This design was run with modified .lib files in place of the original ASAP7 PDK's. Gate delays, capacitances and power were changed (see the excerpt below), so these are not the results of the original ASAP7. The PDK's .lef, .gds and wire RC files are unchanged.

<file path="src/rtl/baud_tx_pkg.sv">
// Shared types and helpers for the baud-strobed serial transmitter family.
// Frame length is counted in baud periods: start + data + optional parity + stop.
package baud_tx_pkg;

   typedef enum logic [2:0] {
      IDLE,
      ARMED,
      START,
      DATA,
      PARITY,
      STOP
   } tx_state_t;

   localparam logic TX_IDLE_LEVEL = 1'b1;

   function automatic int frame_len(input int data_w, input int parity_en, input int stop_bits);
      return 1 + data_w + parity_en + stop_bits;
   endfunction

endpackage

</file>
<file path="src/rtl/baud_tick_det.sv">
// Rising-edge detector on the divider output, producing a one-cycle baud tick.
// Kept separate so the receive side can share the same strobe logic.
module baud_tick_det (
   input  logic clk_in,
   input  logic rst,
   input  logic baud_clk,
   output logic tick
);

   logic baud_q;

   always_ff @(posedge clk_in or negedge rst) begin
      if (!rst) begin
         baud_q <= 1'b0;
      end else begin
         baud_q <= baud_clk;
      end
   end

   assign tick = baud_clk & ~baud_q;

endmodule

</file>
<file path="src/rtl/baud_serial_tx.sv">
// UART-style byte-serial transmitter: valid/ready word input, LSB-first frame on tx,
// every line transition aligned to a tick derived from the divider's square wave.
module baud_serial_tx
   import baud_tx_pkg::*;
#(
   parameter int DATA_W     = 8,
   parameter int PARITY_EN  = 0,
   parameter int PARITY_ODD = 0,
   parameter int STOP_BITS  = 1
) (
   input  logic              clk_in,
   input  logic              rst,
   input  logic              baud_clk,
   input  logic [DATA_W-1:0] in_data,
   input  logic              in_valid,
   output logic              in_ready,
   output logic              tx,
   output logic              busy,
   output logic              frame_done
);

   localparam int CNT_W = $clog2(DATA_W) + 1;
   localparam logic [CNT_W-1:0] LAST_BIT = CNT_W'(DATA_W - 1);
   localparam logic [1:0] LAST_STOP = 2'(STOP_BITS - 1);

   tx_state_t         state_q;
   tx_state_t         state_d;
   logic              tick;
   logic              accept;
   logic              last_bit;
   logic              last_stop;
   logic [DATA_W-1:0] sr;
   logic              parity_q;
   logic [CNT_W-1:0]  bit_cnt;
   logic [1:0]        stop_cnt;

   baud_tick_det u_tick (
      .clk_in   (clk_in),
      .rst      (rst),
      .baud_clk (baud_clk),
      .tick     (tick)
   );

   assign last_bit  = (bit_cnt == LAST_BIT);
   assign last_stop = (stop_cnt == LAST_STOP);

   // NOTE: sequential state uses non-blocking assignments so every register samples pre-edge values.
   always_ff @(posedge clk_in or negedge rst) begin
      if (!rst) begin
         state_q <= IDLE;
      end else begin
         state_q <= state_d;
      end
   end

   // NOTE: state_d gets a default before the case so no path leaves it unassigned (no latch).
   always_comb begin
      state_d = state_q;
      unique case (state_q)
         IDLE:    if (accept) state_d = ARMED;
         ARMED:   if (tick) state_d = START;
         START:   if (tick) state_d = DATA;
         DATA:    if (tick && last_bit) state_d = (PARITY_EN != 0) ? PARITY : STOP;
         PARITY:  if (tick) state_d = STOP;
         STOP:    if (tick && last_stop) state_d = IDLE;
         default: state_d = IDLE;
      endcase
   end

   always_comb begin
      in_ready = (state_q == IDLE) & rst;
      busy     = (state_q != IDLE);
      accept   = in_valid & in_ready;
   end

   // Line driver: tx only moves on tick cycles, so each bit lasts exactly one baud period.
   always_ff @(posedge clk_in or negedge rst) begin
      if (!rst) begin
         sr         <= '0;
         parity_q   <= 1'b0;
         bit_cnt    <= '0;
         stop_cnt   <= '0;
         tx         <= TX_IDLE_LEVEL;
         frame_done <= 1'b0;
      end else begin
         frame_done <= 1'b0;
         if (accept) begin
            sr       <= in_data;
            parity_q <= (PARITY_ODD != 0) ? ~^in_data : ^in_data;
         end else if (tick) begin
            unique case (state_q)
               ARMED: tx <= 1'b0;
               START: begin
                  tx      <= sr[0];
                  sr      <= sr >> 1;
                  bit_cnt <= '0;
               end
               DATA: begin
                  if (last_bit) begin
                     if (PARITY_EN != 0) begin
                        tx <= parity_q;
                     end else begin
                        tx       <= TX_IDLE_LEVEL;
                        stop_cnt <= '0;
                     end
                  end else begin
                     tx      <= sr[0];
                     sr      <= sr >> 1;
                     bit_cnt <= bit_cnt + 1'b1;
                  end
               end
               PARITY: begin
                  tx       <= TX_IDLE_LEVEL;
                  stop_cnt <= '0;
               end
               STOP: begin
                  if (last_stop) begin
                     frame_done <= 1'b1;
                  end else begin
                     stop_cnt <= stop_cnt + 1'b1;
                  end
               end
               default: ;
            endcase
         end
      end
   end

endmodule
</file>
<file path="config.mk">
export PLATFORM = asap7
export DESIGN_NAME = baud_serial_tx
export DESIGN_NICKNAME = d
export VERILOG_FILES = /design/src/rtl/baud_tx_pkg.sv /design/src/rtl/baud_tick_det.sv /design/src/rtl/baud_serial_tx.sv
export SDC_FILE = /design/constraint.sdc
export NUM_CORES = 1
export LEC_CHECK = 0
export ABC_AREA = 1
export BUFFER_PORTS_ARGS = -buffer_cell BUFx2_ASAP7_75t_R
export CAP_MARGIN = 15
export CORE_ASPECT_RATIO = 1.1
export CORE_MARGIN = 1
export CORE_UTILIZATION = 53
export CORNER = TC
export DETAILED_ROUTE_END_ITERATION = 6
export PLACE_DENSITY = 0.89
export SKIP_LAST_GASP = 1
export SLEW_MARGIN = 20
export SYNTH_ARGS = -nofsm -noshare
export SYNTH_HDL_FRONTEND = slang
export SYNTH_HIERARCHICAL = 1
export SYNTH_MINIMUM_KEEP_SIZE = 0
export SYNTH_SLANG_ARGS = --single-unit
export TC_NLDM_LIB_FILES = /design/modified/asap7sc7p5t_AO_RVT_TT_nldm_211120.lib /design/modified/asap7sc7p5t_INVBUF_RVT_TT_nldm_220122.lib /design/modified/asap7sc7p5t_OA_RVT_TT_nldm_211120.lib /design/modified/asap7sc7p5t_SIMPLE_RVT_TT_nldm_211120.lib /design/modified/asap7sc7p5t_SEQ_RVT_TT_nldm_220123.lib
export TNS_END_PERCENT = 20
</file>
<file path="constraint.sdc">
# times in ps, capacitances in fF
create_clock -name clk_in -period 249 [get_ports clk_in]
set_clock_uncertainty 5 [all_clocks]
set_input_delay 49.8 -clock clk_in [delete_from_list [all_inputs] [get_ports clk_in]]
set_output_delay 49.8 -clock clk_in [all_outputs]
set_load 2 [all_outputs]
</file>
<file path="asap7_excerpts/config.mk">
# Some lines of asap7/config.mk
# A value set with ?= is a default, which the design's own settings replace.
export DONT_USE_CELLS          = *x1p*_ASAP7* *xp*_ASAP7*
export DONT_USE_CELLS          += SDF* ICG*
export MIN_ROUTING_LAYER       ?= M2
export MIN_CLK_ROUTING_LAYER   ?= M4
export MAX_ROUTING_LAYER       ?= M7
</file>
<file path="asap7_excerpts/tech.lef">
# Some lines of asap7/lef/asap7_tech_1x_201209.lef
LAYER M2
  TYPE ROUTING ;
  DIRECTION HORIZONTAL ;
  WIDTH 0.018 ;
  PITCH 0.045 0.036 ;
END M2
LAYER M3
  TYPE ROUTING ;
  DIRECTION VERTICAL ;
  PITCH 0.036 ;
  WIDTH 0.018 ;
END M3
LAYER M4
  TYPE ROUTING ;
  DIRECTION HORIZONTAL ;
  PITCH 0.048 ;
  WIDTH 0.024 ;
END M4
LAYER M5
  TYPE ROUTING ;
  DIRECTION VERTICAL ;
  PITCH 0.048 ;
  WIDTH 0.024 ;
END M5
LAYER M6
  TYPE ROUTING ;
  DIRECTION HORIZONTAL ;
  PITCH 0.064 ;
  WIDTH 0.032 ;
END M6
LAYER M7
  TYPE ROUTING ;
  DIRECTION VERTICAL ;
  PITCH 0.064 ;
  WIDTH 0.032 ;
  TYPE ROUTING ;
  DIRECTION VERTICAL ;
END M7
# Some lines of asap7/lef/asap7sc7p5t_28_R_1x_220121a.lef
SITE asap7sc7p5t
  CLASS CORE ;
  SIZE 0.054 BY 0.270 ;
END asap7sc7p5t
</file>
<file path="asap7_excerpts/setRC.tcl">
# Some lines of asap7/setRC.tcl
# kohm/um and fF/um, for estimates until the routed wires are extracted.
set_layer_rc -layer M2 -resistance 4.62311E-02 -capacitance 1.84542E-01
set_layer_rc -layer M3 -resistance 3.63251E-02 -capacitance 1.53955E-01
set_layer_rc -layer M4 -resistance 2.03083E-02 -capacitance 1.89434E-01
set_layer_rc -layer M5 -resistance 1.93005E-02 -capacitance 1.71593E-01
set_layer_rc -layer M6 -resistance 1.18619E-02 -capacitance 1.76146E-01
set_layer_rc -layer M7 -resistance 1.25311E-02 -capacitance 1.47030E-01
set_wire_rc -signal -resistance 3.23151E-02 -capacitance 1.73323E-01
set_wire_rc -clock -resistance 5.13971E-02 -capacitance 1.44549E-01
</file>
<file path="asap7_excerpts/modified/cells.lib">
/* modified .lib: these are not the original PDK's values */
/* An excerpt, not the whole library; the values are the modified ones that the flow read. It holds,
   for a selection of cell families, the type with the most instances after synthesis (run 1). It
   also covers part of the worst setup path after layout (run 1). Some of that path's arcs have
   their delay table, with only the index points near the path's slews and loads. The other tables
   are samples, cut to their first index points. Units and nominal conditions, the same in each
   file, are given once. Other cells, attributes and tables are omitted. */
/* /design/modified/asap7sc7p5t_AO_RVT_TT_nldm_211120.lib (modified) */
library (asap7sc7p5t_AO_RVT_TT_nldm_211120) {
  delay_model : table_lookup;
  capacitive_load_unit (1,ff);
  leakage_power_unit : "1pW";
  time_unit : "1ps";
  voltage_unit : "1V";
  input_threshold_pct_fall : 50;
  input_threshold_pct_rise : 50;
  nom_voltage : 0.7;
  output_threshold_pct_fall : 50;
  output_threshold_pct_rise : 50;
  slew_lower_threshold_pct_fall : 10;
  slew_lower_threshold_pct_rise : 10;
  slew_upper_threshold_pct_fall : 90;
  slew_upper_threshold_pct_rise : 90;
  lu_table_template (delay_template_7x7_x1) {
    variable_1 : input_net_transition;
    variable_2 : total_output_net_capacitance;
  }
  cell (AO21x1_ASAP7_75t_R) {
    area : 0.08748;
    leakage_power () {
      value : 251.159;
    }
    pin (Y) {
      direction : output;
      function : "(A1 * A2) + (B)";
      max_capacitance : 46.08;
      timing () {
        related_pin : "A1";
        timing_sense : positive_unate;
        timing_type : combinational;
        cell_rise (delay_template_7x7_x1) {
          index_1 ("5, 10, 20");
          index_2 ("0.72, 1.44");
          values ( \
            "21.5405, 25.7683", \
            "22.9718, 27.1976", \
            "25.6009, 29.8312" \
          );
        }
      }
    }
    pin (A1) {
      direction : input;
      capacitance : 0.43926;
    }
    pin (A2) {
      direction : input;
      capacitance : 0.450316;
    }
    pin (B) {
      direction : input;
      capacitance : 0.450882;
    }
  }
}
/* /design/modified/asap7sc7p5t_INVBUF_RVT_TT_nldm_220122.lib (modified) */
library (asap7sc7p5t_INVBUF_RVT_TT_nldm_211120) {
  lu_table_template (delay_template_7x7_x1) {
    variable_1 : input_net_transition;
    variable_2 : total_output_net_capacitance;
  }
  cell (BUFx6f_ASAP7_75t_R) {
    area : 0.1458;
    leakage_power () {
      value : 982.253;
    }
    pin (Y) {
      direction : output;
      function : "A";
      max_capacitance : 184.32;
      timing () {
        related_pin : "A";
        timing_sense : positive_unate;
        timing_type : combinational;
        cell_rise (delay_template_7x7_x1) {
          index_1 ("5, 10, 20, 40");
          index_2 ("2.88, 5.76, 11.52");
          values ( \
            "16.0109, 18.6503, 23.2856", \
            "17.8977, 20.5317, 25.1736", \
            "21.5008, 24.1241, 28.7467", \
            "26.9342, 29.6379, 34.3112" \
          );
        }
        cell_fall (delay_template_7x7_x1) {
          index_1 ("10, 20");
          index_2 ("2.88, 5.76");
          values ( \
            "19.2775, 21.7305", \
            "23.1738, 25.592" \
          );
        }
      }
    }
    pin (A) {
      direction : input;
      capacitance : 0.878095;
    }
  }
  cell (INVx1_ASAP7_75t_R) {
    area : 0.04374;
    leakage_power () {
      value : 70.0876;
    }
    pin (Y) {
      direction : output;
      function : "!A";
      max_capacitance : 46.08;
    }
    pin (A) {
      direction : input;
      capacitance : 0.43395;
    }
  }
  cell (INVx2_ASAP7_75t_R) {
    area : 0.05832;
    pin (Y) {
      direction : output;
      function : "!A";
      max_capacitance : 92.16;
      timing () {
        related_pin : "A";
        timing_sense : negative_unate;
        timing_type : combinational;
        cell_rise (delay_template_7x7_x1) {
          index_1 ("5, 10");
          index_2 ("1.44, 2.88");
          values ( \
            "4.48049, 6.49617", \
            "5.71275, 7.71931" \
          );
        }
      }
    }
    pin (A) {
      direction : input;
      capacitance : 0.834967;
    }
  }
  cell (INVx5_ASAP7_75t_R) {
    area : 0.10206;
    pin (Y) {
      direction : output;
      function : "!A";
      max_capacitance : 184.32;
      timing () {
        related_pin : "A";
        timing_sense : negative_unate;
        timing_type : combinational;
        cell_fall (delay_template_7x7_x1) {
          index_1 ("10, 20, 40");
          index_2 ("2.88, 5.76, 11.52");
          values ( \
            "4.77307, 6.24276, 8.85208", \
            "6.20936, 8.21431, 11.3109", \
            "8.09177, 10.898, 15.157" \
          );
        }
      }
    }
    pin (A) {
      direction : input;
      capacitance : 2.03524;
    }
  }
}
/* /design/modified/asap7sc7p5t_OA_RVT_TT_nldm_211120.lib (modified) */
library (asap7sc7p5t_OA_RVT_TT_nldm_211120) {
  lu_table_template (delay_template_7x7_x1) {
    variable_1 : input_net_transition;
    variable_2 : total_output_net_capacitance;
  }
  power_lut_template (power_template_7x7_x1) {
    variable_1 : input_transition_time;
    variable_2 : total_output_net_capacitance;
  }
  cell (OAI21x1_ASAP7_75t_R) {
    area : 0.11664;
    leakage_power () {
      value : 243.748;
    }
    pin (Y) {
      direction : output;
      function : "(!A1 * !A2) + (!B)";
      max_capacitance : 46.08;
      timing () {
        related_pin : "A1";
        timing_sense : negative_unate;
        timing_type : combinational;
        cell_rise (delay_template_7x7_x1) {
          index_1 ("5, 10");
          index_2 ("0.72, 1.44, 2.88");
          values ( \
            "10.0217, 12.786, 18.2721", \
            "11.4931, 14.2852, 19.8059" \
          );
        }
      }
      internal_power () {
        related_pin : "B";
        when : "(!A1 * A2)";
        rise_power (power_template_7x7_x1) {
          index_1 ("5, 10, 20");
          index_2 ("0.72, 1.44");
          values ( \
            "0.377418, 0.381471", \
            "0.366424, 0.373766", \
            "0.361647, 0.363793" \
          );
        }
      }
    }
    pin (A1) {
      direction : input;
      capacitance : 0.88992;
    }
    pin (A2) {
      direction : input;
      capacitance : 0.761998;
    }
    pin (B) {
      direction : input;
      capacitance : 1.00055;
    }
  }
}
/* /design/modified/asap7sc7p5t_SIMPLE_RVT_TT_nldm_211120.lib (modified) */
library (asap7sc7p5t_SIMPLE_RVT_TT_nldm_211120) {
  lu_table_template (delay_template_7x7_x1) {
    variable_1 : input_net_transition;
    variable_2 : total_output_net_capacitance;
  }
  power_lut_template (power_template_7x7_x1) {
    variable_1 : input_transition_time;
    variable_2 : total_output_net_capacitance;
  }
  cell (AND2x2_ASAP7_75t_R) {
    area : 0.08748;
    leakage_power () {
      value : 372.967;
    }
    pin (Y) {
      direction : output;
      function : "(A * B)";
      max_capacitance : 92.16;
      timing () {
        related_pin : "A";
        timing_sense : positive_unate;
        timing_type : combinational;
        cell_rise (delay_template_7x7_x1) {
          index_1 ("5, 10, 20");
          index_2 ("1.44, 2.88");
          values ( \
            "21.78, 25.7962", \
            "23.1376, 27.1417", \
            "25.7251, 29.7224" \
          );
        }
      }
    }
    pin (A) {
      direction : input;
      capacitance : 0.473659;
    }
    pin (B) {
      direction : input;
      capacitance : 0.515796;
    }
  }
  cell (NAND2x1_ASAP7_75t_R) {
    area : 0.08748;
    leakage_power () {
      value : 209.842;
    }
    pin (Y) {
      direction : output;
      function : "(!A) + (!B)";
      max_capacitance : 46.08;
      timing () {
        related_pin : "A";
        timing_sense : negative_unate;
        timing_type : combinational;
        cell_rise (delay_template_7x7_x1) {
          index_1 ("5, 10, 20");
          index_2 ("0.72, 1.44");
          values ( \
            "9.75447, 12.5408", \
            "11.3669, 14.2448", \
            "14.8057, 17.6292" \
          );
        }
      }
      internal_power () {
        related_pin : "B";
        rise_power (power_template_7x7_x1) {
          index_1 ("5, 10");
          index_2 ("0.72, 1.44, 2.88");
          values ( \
            "0.222979, 0.231849, 0.239033", \
            "0.214207, 0.221157, 0.229195" \
          );
        }
      }
    }
    pin (A) {
      direction : input;
      capacitance : 0.910968;
    }
    pin (B) {
      direction : input;
      capacitance : 0.911105;
    }
  }
  cell (NOR2x1_ASAP7_75t_R) {
    area : 0.08748;
    leakage_power () {
      value : 116.529;
    }
    pin (Y) {
      direction : output;
      function : "(!A * !B)";
      max_capacitance : 46.08;
      timing () {
        related_pin : "A";
        timing_sense : negative_unate;
        timing_type : combinational;
        cell_rise (delay_template_7x7_x1) {
          index_1 ("5, 10, 20");
          index_2 ("0.72, 1.44");
          values ( \
            "11.5852, 15.0874", \
            "13.4621, 16.9919", \
            "16.4421, 20.3699" \
          );
        }
      }
    }
    pin (A) {
      direction : input;
      capacitance : 0.710966;
    }
    pin (B) {
      direction : input;
      capacitance : 0.722198;
    }
  }
  cell (OR3x1_ASAP7_75t_R) {
    area : 0.08748;
    leakage_power () {
      value : 188.682;
    }
    pin (Y) {
      direction : output;
      function : "(A) + (B) + (C)";
      max_capacitance : 46.08;
    }
    pin (A) {
      direction : input;
      capacitance : 0.573764;
    }
    pin (B) {
      direction : input;
      capacitance : 0.53647;
    }
    pin (C) {
      direction : input;
      capacitance : 0.536748;
    }
  }
  cell (OR4x1_ASAP7_75t_R) {
    area : 0.10206;
    pin (Y) {
      direction : output;
      function : "(A) + (B) + (C) + (D)";
      max_capacitance : 46.08;
      timing () {
        related_pin : "A";
        timing_sense : positive_unate;
        timing_type : combinational;
        cell_fall (delay_template_7x7_x1) {
          index_1 ("5, 10");
          index_2 ("1.44, 2.88");
          values ( \
            "30.1072, 35.6331", \
            "30.7558, 36.3087" \
          );
        }
      }
    }
    pin (A) {
      direction : input;
      capacitance : 0.57829;
    }
    pin (B) {
      direction : input;
      capacitance : 0.535299;
    }
    pin (C) {
      direction : input;
      capacitance : 0.531344;
    }
    pin (D) {
      direction : input;
      capacitance : 0.550215;
    }
  }
  cell (TIEHIx1_ASAP7_75t_R) {
    area : 0.04374;
    leakage_power () {
      value : 2.00795;
    }
    pin (H) {
      direction : output;
      function : "1";
    }
  }
}
/* /design/modified/asap7sc7p5t_SEQ_RVT_TT_nldm_220123.lib (modified) */
library (asap7sc7p5t_SEQ_RVT_TT_nldm_220123) {
  lu_table_template (delay_template_7x7) {
    variable_1 : input_net_transition;
    variable_2 : total_output_net_capacitance;
  }
  power_lut_template (passive_power_template_7x1) {
    variable_1 : input_transition_time;
  }
  cell (DFFASRHQNx1_ASAP7_75t_R) {
    area : 0.37908;
    leakage_power () {
      value : 386.664;
    }
    pin (QN) {
      direction : output;
      function : "IQN";
      max_capacitance : 46.08;
      timing () {
        related_pin : "CLK";
        timing_sense : non_unate;
        timing_type : rising_edge;
        cell_rise (delay_template_7x7) {
          index_1 ("20, 40, 80");
          index_2 ("1.44, 2.88");
          values ( \
            "72.0349, 82.0099", \
            "78.5439, 88.5316", \
            "87.7898, 97.7775" \
          );
        }
      }
    }
    pin (CLK) {
      direction : input;
      capacitance : 0.333287;
      internal_power () {
        when : "(!D * !RESETN * !SETN * !QN)";
        rise_power (passive_power_template_7x1) {
          index_1 ("5, 10, 20");
          values ( \
            "0.283035, 0.279954, 0.274782" \
          );
        }
      }
    }
    pin (D) {
      direction : input;
      capacitance : 0.404409;
    }
    pin (RESETN) {
      direction : input;
      capacitance : 0.532649;
    }
    pin (SETN) {
      direction : input;
      capacitance : 0.777204;
    }
    ff (IQN,IQNN) {
      clear : "!SETN";
      clocked_on : "CLK";
      next_state : "!D";
      preset : "!RESETN";
    }
  }
}
</file>
(results with the modified .lib)
---- Yosys cells after proc, flatten, opt, wreduce, memory -nomap -nowiden ----
Cells that the tools add are included.
word-level totals
  output and inout port bits .............. 4
  bits of input ports ..................... 12
  word-level logic and storage cells ...... 67
  register bits ........................... 20
cells by class
  $add $sub $neg .......................... 2
  reduce and logical (&&, ||, !) cells .... 15
  equality and inequality tests ........... 16
  multiplexer cells ....................... 22
  bitwise gates (word level) .............. 5
operators with widths
  operator                                       number
  2-to-1 mux 8 bit                               3
  2-to-1 mux 3 bit                               6
  != test 2 bit, second input constant           9
  case mux 3 bit (6 select lines)                1
  case mux 8 bit (2 select lines)                1
  nonzero test 3 bit                             3
  case mux 4 bit (2 select lines)                1
  == test 3 x 2 -> 1 bit, second input constant  2
  == test 3 bit, second input constant           2
  case mux 2 bit (3 select lines)                1
  AND reduction 3 bit                            2
  AND reduction 6 bit                            1
  2-to-1 mux 1 bit                               5
  AND reduction 5 bit                            1
  adder 4 x 1 -> 4 bit, second input constant    1
  == test 4 x 3 -> 1 bit, second input constant  1
  2-to-1 mux 2 bit                               2
  2-to-1 mux 4 bit                               1
  case mux 1 bit (4 select lines)                1
  AND reduction 4 bit                            1
  nonzero test 2 bit                             2
  nonzero test 4 bit                             1
  AND 1 bit                                      3
  == test 3 x 1 -> 1 bit, second input constant  1
  6 further kinds                                8

---- Logic depth before layout (Yosys ltp) ----
Gate-level depths: netlist (run 1).
  word-level depth ........................ 5
  mapped depth ............................ 11
  depth with buffers taken out ............ 10

---- Hierarchy ----
The synthesis (run 1) kept the hierarchy.
by module, submodules not included
  module          times used  cells an instance  area an instance (um2)  sequential area each (um2)
  baud_serial_tx  1           161                20.470                  7.203
  baud_tick_det   1           4                  0.569                   0.379

---- Worst setup path after synthesis (run 1) ----
OpenSTA, ideal clock, no wires.
  path kind ............................... register -> register
  start point ............................. reg state_q[0]
  end point ............................... reg sr[0]
  slack ................................... -27.2 ps
  buffers on the path ..................... 2
  cell stages (with the launch flop) ...... 10
  required time ........................... 213.7 ps
  library setup time ...................... 30.3 ps
  clock period less this slack ............ 276.2 ps
  data arrival time ....................... 240.9 ps
  cell sequence ........................... DFFASRHQNx1 -> INVx2 -> OR4x1 -> BUFx6f -> NOR2x2 -> INVx3 -> NAND2x2 -> BUFx12f -> NAND2x2 -> OAI21x1
between the ends
  word-level cells in the longest chain between the ends .. 5
  elaborated cells on any way between the ends .. 12
  those cells by class .................... 3 x eq/ne; 3 x mux; 2 x bitwise; 4 x reduce/logical
RTL lines
  item                                             line                   RTL
  start: declaration                               baud_serial_tx.sv:26   tx_state_t state_q;
  start signal: assignment                         baud_serial_tx.sv:52   state_q <= state_d;
  zero test 3 bit                                  baud_serial_tx.sv:71   in_ready = (state_q == IDLE) & rst;
  AND 1 bit                                        baud_serial_tx.sv:71
  AND 1 bit                                        baud_serial_tx.sv:73   accept = in_valid & in_ready;
  != test 3 bit (no line) (tied with other cells)  n/a
  AND reduction 3 bit (no line)                    n/a
  end signal: assignment                           baud_serial_tx.sv:88   sr <= in_data;
  end signal: assignment                           baud_serial_tx.sv:95   sr <= sr >> 1;
  end signal: assignment                           baud_serial_tx.sv:108  sr <= sr >> 1;
  end: declaration                                 baud_serial_tx.sv:32   logic [DATA_W-1:0] sr;
Parallel ways exist; a longest one is shown, timed or not. The select of a mux whose other input is x is not followed.
A chain may end at the register's enable or synchronous reset.

---- Worst setup path after layout (run 1) ----
  start point ............................. reg state_q[2]
  end point ............................... out in_ready
between the ends
  word-level cells in the longest chain between the ends .. 2
RTL lines
  item              line                  RTL
  zero test 3 bit   baud_serial_tx.sv:71
  AND 1 bit         baud_serial_tx.sv:71
  end: declaration  baud_serial_tx.sv:16  output logic in_ready,
No other way between the ends.

---- Cells and area after synthesis (run 1), for the excerpt's cell types ----
cells by type
  library cell                   number  area (um2)
  INVx1                          38      1.662
  OAI21x1                        33      3.849
  NAND2x1                        23      2.012
  DFFASRHQNx1                    20      7.582
  OR3x1                          5       0.437
  INVx2                          5       0.292
  NOR2x1                         4       0.350
  BUFx6f                         3       0.437
  AO21x1                         2       0.175
  TIEHIx1                        2       0.087
  INVx5                          1       0.102
  OR4x1                          1       0.102
  AND2x2                         1       0.087
  types not in the excerpt (13)  27      3.864
  total                          165     21.039

---- Worst setup path after layout (run 1), arc by arc ----
With extracted wires. A load is pins plus wire; the timer also models wire resistance, so a delay can differ from the table's value at that load.
start of the path
  path kind ............................... register -> output
  clock arrival at the launching flip-flop .. 45.9 ps
arc by arc
  library cell  timing arc  edge in and out  input wire delay (ps)  input slew (ps)  load capacitance (fF)  cell delay (ps)  output arrival (ps)
  DFFASRHQNx1   CLK to QN   rise to rise     0.0                    30.1             1.84                   78.0             123.9
  BUFx6f        A to Y      rise to rise     0.2                    35.4             2.77                   25.5             149.7
  INVx5         A to Y      rise to fall     0.3                    10.2             3.73                   5.1              155.1
  OR4x1         A to Y      fall to fall     0.5                    5.9              1.46                   30.3             185.8
  BUFx6f        A to Y      fall to fall     0.1                    16.3             1.63                   20.7             206.6
  INVx2         A to Y      fall to rise     0.2                    7.1              0.96                   4.3              211.0
  BUFx6f        A to Y      rise to rise     0.1                    4.4              2.19                   15.1             226.2
end of the path
  data arrival time ....................... 226.4 ps
  required time ........................... 194.2 ps
  slack ................................... -32.2 ps

(results with the modified .lib)
==> results of run 1 <==
## tightest hold or removal path, delay by kind of cell
family,cells,cell delay [ps]
AOI/OAI and AO/OA,1,8
buffers and inverters,2,22
## area by class of cell
class	count	share of cell area
Tie cell	20	0.0311
Clock buffer	3	0.00778
Timing Repair Buffer	57	0.187
Sequential cell	20	0.270
Tap cell	48	0.0498
Inverter	45	0.0778
Multi-Input combinational cell	94	0.377
## power by group
part,switching [mW],internal (mW),total (mW)
sequential,0.0204,0.140,0.161
combinational,0.197,0.184,0.381
clock,0.0219,0.0113,0.0332
## worst max-delay path by stage
stage / from / to / slack, ps / depth (start not counted)
2_1_floorplan: state_q[0] / sr[0] / -27 / 9
3_3_place_gp: state_q[2] / sr[7] / -19 / 8
3_5_place_dp: state_q[2] / sr[7] / -27 / 8
4_1_cts: state_q[2] / in_ready / -36 / 6
5_1_grt: state_q[2] / in_ready / -36 / 6
6_report: state_q[2] / in_ready / -32 / 6
## cells by family (layout without fill, tap and decap cells)
group | count (synthesis) | in the layout
buf+inv | 50 | 105
flops | 20 | 20
other cells | 2 | 20
simple gates | 52 | 53
compound gates | 41 | 41
## registers in the layout, indices dropped and copies added (netlist names)
signal and count:
bit_cnt 4, stop_cnt 2, u_tick/baud_q 1, sr 8, state_q 3, tx 1
frame_done 1
## what timing repair did
action,CTS,global route
setup endpoints to repair,18,20
setup buffers,5,0
gates resized for setup,13,1
cloned,1,0
hold endpoints to repair,1,0
pin swaps,4,1
hold buffers,1,0
## layer usage
metal / part of all wire / global-route usage
M2: 0.34 / 0.142
M3: 0.55 / 0.163
M4: 0.065 / 0.0124
M5: 0.044 / 0.0301
M6: 0 / 0
M7: 0 / 0
## cell usage in the layout, fill, tap and decap left out, drive strengths merged
cell and n:
AND2 1, AND3 1, AO21 2, AOI21 1, BUF 60, DFFASRHQN 20, INV 45, NAND2 29
NAND3 9, NOR2 5, NOR3 1, OA21 4, OAI21 33, OAI22 1, OR2 1, OR3 5
OR4 1, TIEHI 20
## through the flow
| step | hold slack (ps) | utilization | worst slack (ps) |
|---|---|---|---|
| after floorplan | 13.6 | - | -27.2 |
| after global placement | 51.1 | 0.700 | -19.3 |
| after detailed placement | 51.5 | 0.700 | -27.2 |
| after CTS | 5.04 | 0.729 | -35.8 |
| after global routing | 4.53 | 0.731 | -35.7 |
| final | 6.52 | 0.731 | -32.2 |
==> metrics, run 1 <==
WHS Endpoint=sr[7]; hold path cells=3; Post-Syn Area=21.0 um^2; Compound-Gate Fraction of Synth Area=0.223; Buf/Inv on CP=5; cell type with the largest total area after synthesis=DFFASRHQNx1; Final min period=281 ps; fraction of registers with async set/reset=1.00; max incr delay on CP=78 ps; CP dominant cell by count=BUFx6f; TritonCTS Buffers=3; M4 Routed Length=25 um; Hold Startpoint=in_data[7]; overall power=575 uW; root cell of the clock tree=BUFx2; clock sink total=20; share of cells above drive strength 1=0.343; vias in the first global route=1,568; crit start category=flop; reg2reg start=state_q[2]; peak supply drop=~3900 uV; setup tns final=-265 ps; row count=24; routed vias=about 1,500; routed wl M3=211 um; cell with the most instances after synthesis=INVx1; Worst Path Required=roughly 200 ps; CTS Buffer Depth=2; Commonest cells post-synth=38 x INVx1, 33 x OAI21x1, 23 x NAND2x1, 20 x DFFASRHQNx1, 8 x NAND3x1; setup slack, reg-to-reg=-21 ps; per-cell routed wire length=1.34 um; IO Port Bufs=15; sequential cell area fraction in the yosys report=0.360; initial DRC count=15; adder-cell area share of the yosys netlist=0; CORE AREA=38.5 um^2; Max-Cap Viols=0; hold violation count in the final report=0; Ports=16; CP endpoint kind=primary output; failing checks=negative setup slack; area share of the largest cell type after synthesis=0.360; count of cell types in the netlist=26; drt pass-1 iters=3; Final Net Count=253; crit path kind=reg -> out; R2R depth=8; M2 wire length=about 130 um; Total GRT Usage=0.0724; Final Cell Area=28.1 um^2; relative slew slack=0.839; Synth area leaders=DFFASRHQNx1 36%, OAI21x1 18%, NAND2x1 9.6%, INVx1 7.9%, NAND3x1 6.1%; wirelength, routed=385 um; Avg Cell Area, Syn=0.128 um^2; HPWL after detailed placement=300 um; Leak=45.2 nW; fmax=around 3600 MHz; synth warn=33; Die H=8.61 um; status=finished, violations left; Slowest cell on crit path=DFFASRHQNx1; Pwr per Cell Area=about 20,000 nW/um^2; CTS tree=done; RSZ-0062 raised after global routing=true; main combinational cell family by area after synthesis=simple AND/OR/NAND/NOR gates; die width=around 8.0 um; Post-Syn Instances=165; Reg area=7.58 um^2; Primary FF master, synth=DFFASRHQNx1; CP cell instances=BUFx6f > INVx5 > OR4x1 > BUFx6f > INVx2 > BUFx6f; H-tree Lvls=1; critical path data arrival time=226 ps; critical path's top delay family=flip-flops; Slew @ Worst Pin=51.5 ps; Final GP Congestion=0.479; flops & latches, synth=20; drt via density=about 5.3; worst-path maximum fanout=4; Simple-Gate Fraction of Synth Area=0.274; placed insts=~280; Synth-to-Final Area Change=33.7%; fin cells=about 290; Tcrit/Tclk final=1.13; fill count=about 180; worst-skew pair later-pin latency=approximately 46 ps; clk slew on worst S/H paths=30 ps; initial core utilization=0.547; xor/xnor share of the synthesized area=0; gr ovfl total=0; hold crit path type=in -> reg; Max Transition Viols Final=0; Setup violations, final=20; diode count=0; Detail Route Antenna Nets=0; multi-input combinational cell area=approximately 11 um^2; fin worst setup slack=-32.2 ps; dpl cell area=27.0 um^2; largest net degree at the start of global routing=21; first-pass GRT wire length=646 um; Post-route DRC=0; Die ar.=68.9 um^2; Worst R2R End=bit_cnt[1]
Note: power is estimated with default switching activity, not from simulation.
==> run 2: changes to the inputs <==
--- a/config.mk
+++ b/config.mk
@@ -10,12 +10,12 @@
 export CAP_MARGIN = 15
 export CORE_ASPECT_RATIO = 1.1
 export CORE_MARGIN = 1
-export CORE_UTILIZATION = 53
+export CORE_UTILIZATION = 55
 export CORNER = TC
+export CTS_BUF_LIST = BUFx4_ASAP7_75t_R BUFx8_ASAP7_75t_R
 export DETAILED_ROUTE_END_ITERATION = 6
-export PLACE_DENSITY = 0.89
+export PLACE_DENSITY = 0.92
 export SKIP_LAST_GASP = 1
-export SLEW_MARGIN = 20
 export SYNTH_ARGS = -nofsm -noshare
 export SYNTH_HDL_FRONTEND = slang
 export SYNTH_HIERARCHICAL = 1
--- a/constraint.sdc
+++ b/constraint.sdc
@@ -3,4 +3,4 @@
 set_clock_uncertainty 5 [all_clocks]
 set_input_delay 49.8 -clock clk_in [delete_from_list [all_inputs] [get_ports clk_in]]
 set_output_delay 49.8 -clock clk_in [all_outputs]
-set_load 2 [all_outputs]
+set_load 0.5 [all_outputs]
(results with the modified .lib)
==> run 2 against run 1 <==
Flip-flop and latch count is the same. Utilization grew 1.4 points. Combinational power shrank 8.4%. Cell count shrank 4.5%. Worst hold slack gained 1.6 ps. The flow still finishes with violations (negative setup slack). Routed wire length shrank 0.26%. Sequential share of layout area grew 1.2 points. Largest cell class unchanged. Clock power grew 37%. Critical path depth is the same.
==> metrics, run 2 (same netlist as run 1, synthesis figures left out) <==
CP dominant cell by count=BUFx6f; P_sw=around 230 uW; overall power=roughly 560 uW; drt via density=5.58; Place WS=-11.8 ps; Pwr per Cell Area=20,600 nW/um^2; Seq pwr share=0.290; CORE AREA=36.2 um^2; gr ovfl total=0; row count=23; TritonCTS Buffers=3; Max Transition Viols Final=0; hold crit path type=in -> reg; diode count=0; max incr delay on CP=68 ps; share of cells above drive strength 1=0.311; critical path data arrival time=224 ps; crit path kind=reg -> out; Final min period=279 ps; H-tree Lvls=1; HPWL after detailed placement=269 um; failing checks=negative setup slack; fmax=3590 MHz; Die ar.=between 60 and 70 um^2; Synth-to-Final Area Change=28.1%; Setup violations, final=19; Total GRT Usage=0.0707; status=finished, violations left; CTS Buffer Depth=2; relative slew slack=0.811; CTS tree=done; CP endpoint kind=primary output; root cell of the clock tree=BUFx4; Reg with most FFs=sr; Final Util=0.744; largest net degree at the start of global routing=22; wirelength, routed=384 um; peak supply drop=13,000 uV; clock sink total=20; Worst Path Required=194 ps; drt pass-1 iters=2; Ports=16; per-cell routed wire length=about 1.4 um; fin worst setup slack=-29.9 ps; Net Sw Frac=0.420; GRT Max-Usage Layer=M2; Die H=8.49 um; Logic pwr share=0.628; clk slew on worst S/H paths=22 ps; Final GP Congestion=0.495; Slowest cell on crit path=DFFASRHQNx1; most frequent cells in the layout=37 x INVx1, 33 x OAI21x1, 23 x NAND2x1; RSZ-0062 raised after global routing=true; M2 Use GR=0.151; commonest non-fill, non-tap cell in the layout=INVx1; hold violation count in the final report=0; first-pass GRT wire length=597 um; IO Port Bufs=15; Final Net Count=241; biggest regs=sr: 8 flops, bit_cnt: 4 flops, state_q: 3 flops; die width=around 7.9 um; routed vias=~1,500; vias in the first global route=1,407; Max-Cap Viols=0; initial DRC count=7; M3 global-route usage=0.149; crit start category=flop; Tcrit/Tclk final=1.12; Pint=about 320 uW; Detail Route Antenna Nets=0; initial core utilization=0.581; worst-skew pair later-pin latency=55 ps; M4 usage=0.0135; Largest register FFs=8; CP cell instances=BUFx6f > INVx5 > OR4x1 > BUFx6f > INVx2 > BUFx6f; Leak=39.6 nW; Slew @ Worst Pin=60.3 ps; Post-route DRC=0; worst-path maximum fanout=2; Clk pwr share=0.082
## run 2: final timing paths
check / start / endpoint / slack, ps / cells after the start
max in group asynchronous: rst / tx / 173 / 3
worst max-delay path: state_q[2] / in_ready / -30 / 6
min in group asynchronous: rst / sr[2] / 15 / 3
worst min register to register: sr[2] / sr[2] / 57 / 1
worst min-delay path: baud_clk / u_tick/baud_q / 8 / 2
worst max register to register: state_q[2] / bit_cnt[1] / -23 / 10
## run 2: area by class of cell
type / count / area, um^2
timing repair buffer: 46 / 4.13
sequential: 20 / 7.58
multi-input combinational: 93 / 10.5
tap: 46 / 1.34
tie: 20 / 0.875
fill: 183 / 9.26
inverter: 45 / 2.19
clock buffer: 3 / 0.306
clock inverter: 1 / 0.0729
## run 2: power groups by stage
stage          clock network, mW  registers (mW)  logic [mW]
6_report                  0.0454           0.161       0.349
5_1_grt                   0.0484           0.164       0.365
4_1_cts                   0.0461           0.161       0.321
3_5_place_dp                   0           0.164       0.309
3_3_place_gp                   0           0.163       0.304
2_1_floorplan                  0           0.164       0.259
## run 2: routing by layer
layer | wire, um | part of all wire | up-vias
M1 | - | - | 608
M2 | 137 | 0.36 | 841
M3 | 207 | 0.54 | 65
M4 | 22 | 0.057 | 14
M5 | 16 | 0.042 | 0
M6 | 0 | 0 | 0
M7 | 0 | 0 | -
## run 2: per-stage QoR
step	setup TNS [ps]	cells	area, um^2	hold slack [ps]
after floorplan	-159	183	21.8	13.6
after global placement	-22.5	255	24.9	51.6
after detailed placement	-54.3	255	24.9	51.8
after CTS	-302	265	26.0	8.65
after global routing	-497	274	27.0	7.85
final	-359	274	27.0	8.13
## run 2: worst max-delay path, delay by kind of cell, from the launching register on
| family | cells | cell delay [ps] |
|---|---|---|
| simple gates | 1 | 32 |
| flops | 1 | 68 |
| buf+inv | 5 | 67 |
## run 2: what timing repair did
item | CTS | global route
endpoints found under the hold margin | 4 | 0
resized for setup | 8 | 2
endpoints found under the setup margin | 9 | 20
pin swaps | 1 | 2
hold buffers | 3 | 0
setup buffers | 3 | 9
==> run 3: changes to the inputs <==
--- a/config.mk
+++ b/config.mk
@@ -5,16 +5,15 @@
 export SDC_FILE = /design/constraint.sdc
 export NUM_CORES = 1
 export LEC_CHECK = 0
-export ABC_AREA = 1
 export BUFFER_PORTS_ARGS = -buffer_cell BUFx2_ASAP7_75t_R
 export CAP_MARGIN = 15
 export CORE_ASPECT_RATIO = 1.1
 export CORE_MARGIN = 1
-export CORE_UTILIZATION = 55
+export CORE_UTILIZATION = 54
 export CORNER = TC
 export CTS_BUF_LIST = BUFx4_ASAP7_75t_R BUFx8_ASAP7_75t_R
 export DETAILED_ROUTE_END_ITERATION = 6
-export PLACE_DENSITY = 0.92
+export PLACE_DENSITY = 0.79
 export SKIP_LAST_GASP = 1
 export SYNTH_ARGS = -nofsm -noshare
 export SYNTH_HDL_FRONTEND = slang
--- a/constraint.sdc
+++ b/constraint.sdc
@@ -3,4 +3,4 @@
 set_clock_uncertainty 5 [all_clocks]
 set_input_delay 49.8 -clock clk_in [delete_from_list [all_inputs] [get_ports clk_in]]
 set_output_delay 49.8 -clock clk_in [all_outputs]
-set_load 0.5 [all_outputs]
+set_load 2 [all_outputs]
(results with the modified .lib)
==> run 3 against run 2 <==
The flow still finishes with violations (negative setup slack). Non-clock buffer count increased by 2. Global-route usage increased by 0.76 points. Register-to-register slack improved by 16 ps. Via count decreased by 3.2%. Combinational power decreased by 34%. Critical path depth decreased by 3. Cell count decreased by 16%. Sequential share of layout area increased by 4.3 points.
==> metrics, run 3 <==
initial core utilization=0.581; Reg with most FFs=sr; sequential cell area fraction in the yosys report=0.426; area share of the largest cell type after synthesis=0.426; Primary FF master, synth=DFFASRHQNx1; gr ovfl total=0; routed wl M3=202 um; HPWL after detailed placement=270 um; fmax=3750 MHz; routed vias=1,479; relative slew slack=0.807; worst-path maximum fanout=3; count of cell types in the netlist=24; Worst Path Required=194 ps; failing checks=negative setup slack; fraction of registers with async set/reset=1.00; Final Net Count=203; Detail Route Antenna Nets=0; Post-Syn Area=17.8 um^2; crit path kind=reg -> out; max layer used=M5; first-pass GRT wire length=629 um; clk slew on worst S/H paths=21 ps; vias in the first global route=1,387; Die H=~8.0 um; CP cell instances=AND4x1 > BUFx3 > BUFx6f; TritonCTS Buffers=3; peak supply drop=between 10,000 and 15,000 uV; clock sink total=20; Synth area leaders=DFFASRHQNx1 43%, OA21x2 8.0%, OAI22x1 7.4%, AO32x1 5.2%, INVx1 5.2%; Commonest cells post-synth=21 x INVx1, 20 x DFFASRHQNx1, 14 x OA21x2, 9 x OAI22x1; RSZ-0062 raised after global routing=true; fill count=159; Tcrit/Tclk final=1.07; fin worst setup slack=-17.9 ps; CP endpoint kind=primary output; Final min period=267 ps; Avg Cell Area, Syn=0.138 um^2; Pwr per Cell Area=~19,000 nW/um^2; M2 wire length=123 um; CTS Buffer Depth=2; Die ar.=around 60 um^2; cell type with the largest total area after synthesis=DFFASRHQNx1; IO Port Bufs=15; CORE AREA=30.6 um^2; flops & latches, synth=20; Slew @ Worst Pin=a little over 60 ps; biggest regs=sr: 8 flops, bit_cnt: 4 flops, state_q: 3 flops; most frequent cells in the layout=28 x BUFx3, 21 x INVx1, 20 x DFFASRHQNx1, 20 x TIEHIx1, 18 x BUFx2; Max Transition Viols Final=0; status=finished, violations left; share of cells above drive strength 1=0.376; hold violation count in the final report=0; hold crit path type=in -> async; drt via density=6.40; synth warn=33; Final Util=0.764; cell with the most instances after synthesis=INVx1; Leak=37.9 nW; setup tns final=-90.5 ps; M4 Routed Length=~37 um; Setup violations, final=13; Post-route DRC=0; Ports=16; critical path data arrival time=around 210 ps; drt pass-1 iters=2; CTS tree=done; Largest register FFs=8; Max-Cap Viols=0; max incr delay on CP=about 76 ps; worst-skew pair later-pin latency=between 50 and 60 ps; Slowest cell on crit path=DFFASRHQNx1; wirelength, routed=373 um; die width=approximately 7.5 um; H-tree Lvls=1; Synth-to-Final Area Change=31.5%; Post-Syn Instances=129; per-cell routed wire length=1.61 um; largest net degree at the start of global routing=21; Final GP Congestion=~0.48; root cell of the clock tree=BUFx4; row count=21; Total GRT Usage=0.0783; initial DRC count=24; diode count=0; crit start category=flop; commonest non-fill, non-tap cell in the layout=BUFx3
==> run 3: metal layers <==
metal  GRT usage  vias to the layer above
M1             -                      561
M2         0.172                      808
M3         0.166                       99
M4        0.0202                       11
M5        0.0218                        0
M6             0                        0
M7             0                        -
==> run 3: path summary, 6_finish.rpt <==
path	slack (ps)	startpoint	to	cells past startpoint
max	-18	state_q[2]	in_ready	3
max reg2reg	-8	state_q[2]	state_q[0]	6
min	1	rst	sr[1]	2
max in group asynchronous	198	rst	tx	2
min reg2reg	73	sr[3]	sr[3]	2
min in group clk_in	2	in_data[2]	sr[2]	3
==> run 3: repair_timing <==
action,CTS,global route
setup buffers,8,1
cloned,0,0
setup endpoints to repair,2,17
pin swaps,2,2
resized for setup,3,3
endpoints found under the hold margin,1,4
hold buffers,1,4
==> run 3: layout make-up <==
class	count	area [um^2]	area share
tie	20	0.875	0.0374
timing repair buffer	48	4.05	0.173
clock buffer	3	0.306	0.0131
inverter	21	0.919	0.0393
sequential	20	7.58	0.324
tap	42	1.22	0.0524
multi-input combinational	77	8.43	0.360
==> run 3: cells by family (layout without fill, tap and decap cells) <==
family                 Yosys count  in the layout  share of synthesized area
AND/OR/NAND/NOR                 33             33                      0.183
buffers and inverters           30             72                      0.101
other                            2             20                    0.00492
AO/OA/AOI/OAI                   44             44                      0.285
flip-flops                      20             20                      0.426
==> run 3: critical path: cells and delay by family (launching register included) <==
family	cells	cell delay, ps
and+or+nand+nor	1	41
DFF	1	76
buffers and inverters	2	41
==> run 3: where the power goes <==
group          switching [mW]  leakage (nW)  internal, mW  total [mW]
logic                   0.106          32.2         0.126       0.232
registers              0.0220          4.80         0.151       0.173
clock network          0.0212         0.859        0.0196      0.0408
total                   0.149          37.9         0.296       0.445
==> run 3: through the flow <==
stage / hold slack, ps / power [mW] / instance area (um^2) / setup slack [ps] / cells
after floorplan: 13.6 / 0.342 / 18.7 / -7.22 / 147
after global placement: 51.7 / 0.387 / 21.8 / 7.44 / 214
after detailed placement: 51.7 / 0.392 / 21.8 / -0.0295 / 214
after CTS: 0.183 / 0.442 / 22.9 / -17.1 / 226
after global routing: 0.543 / 0.462 / 23.4 / -22.3 / 231
final: 1.31 / 0.445 / 23.4 / -17.9 / 231
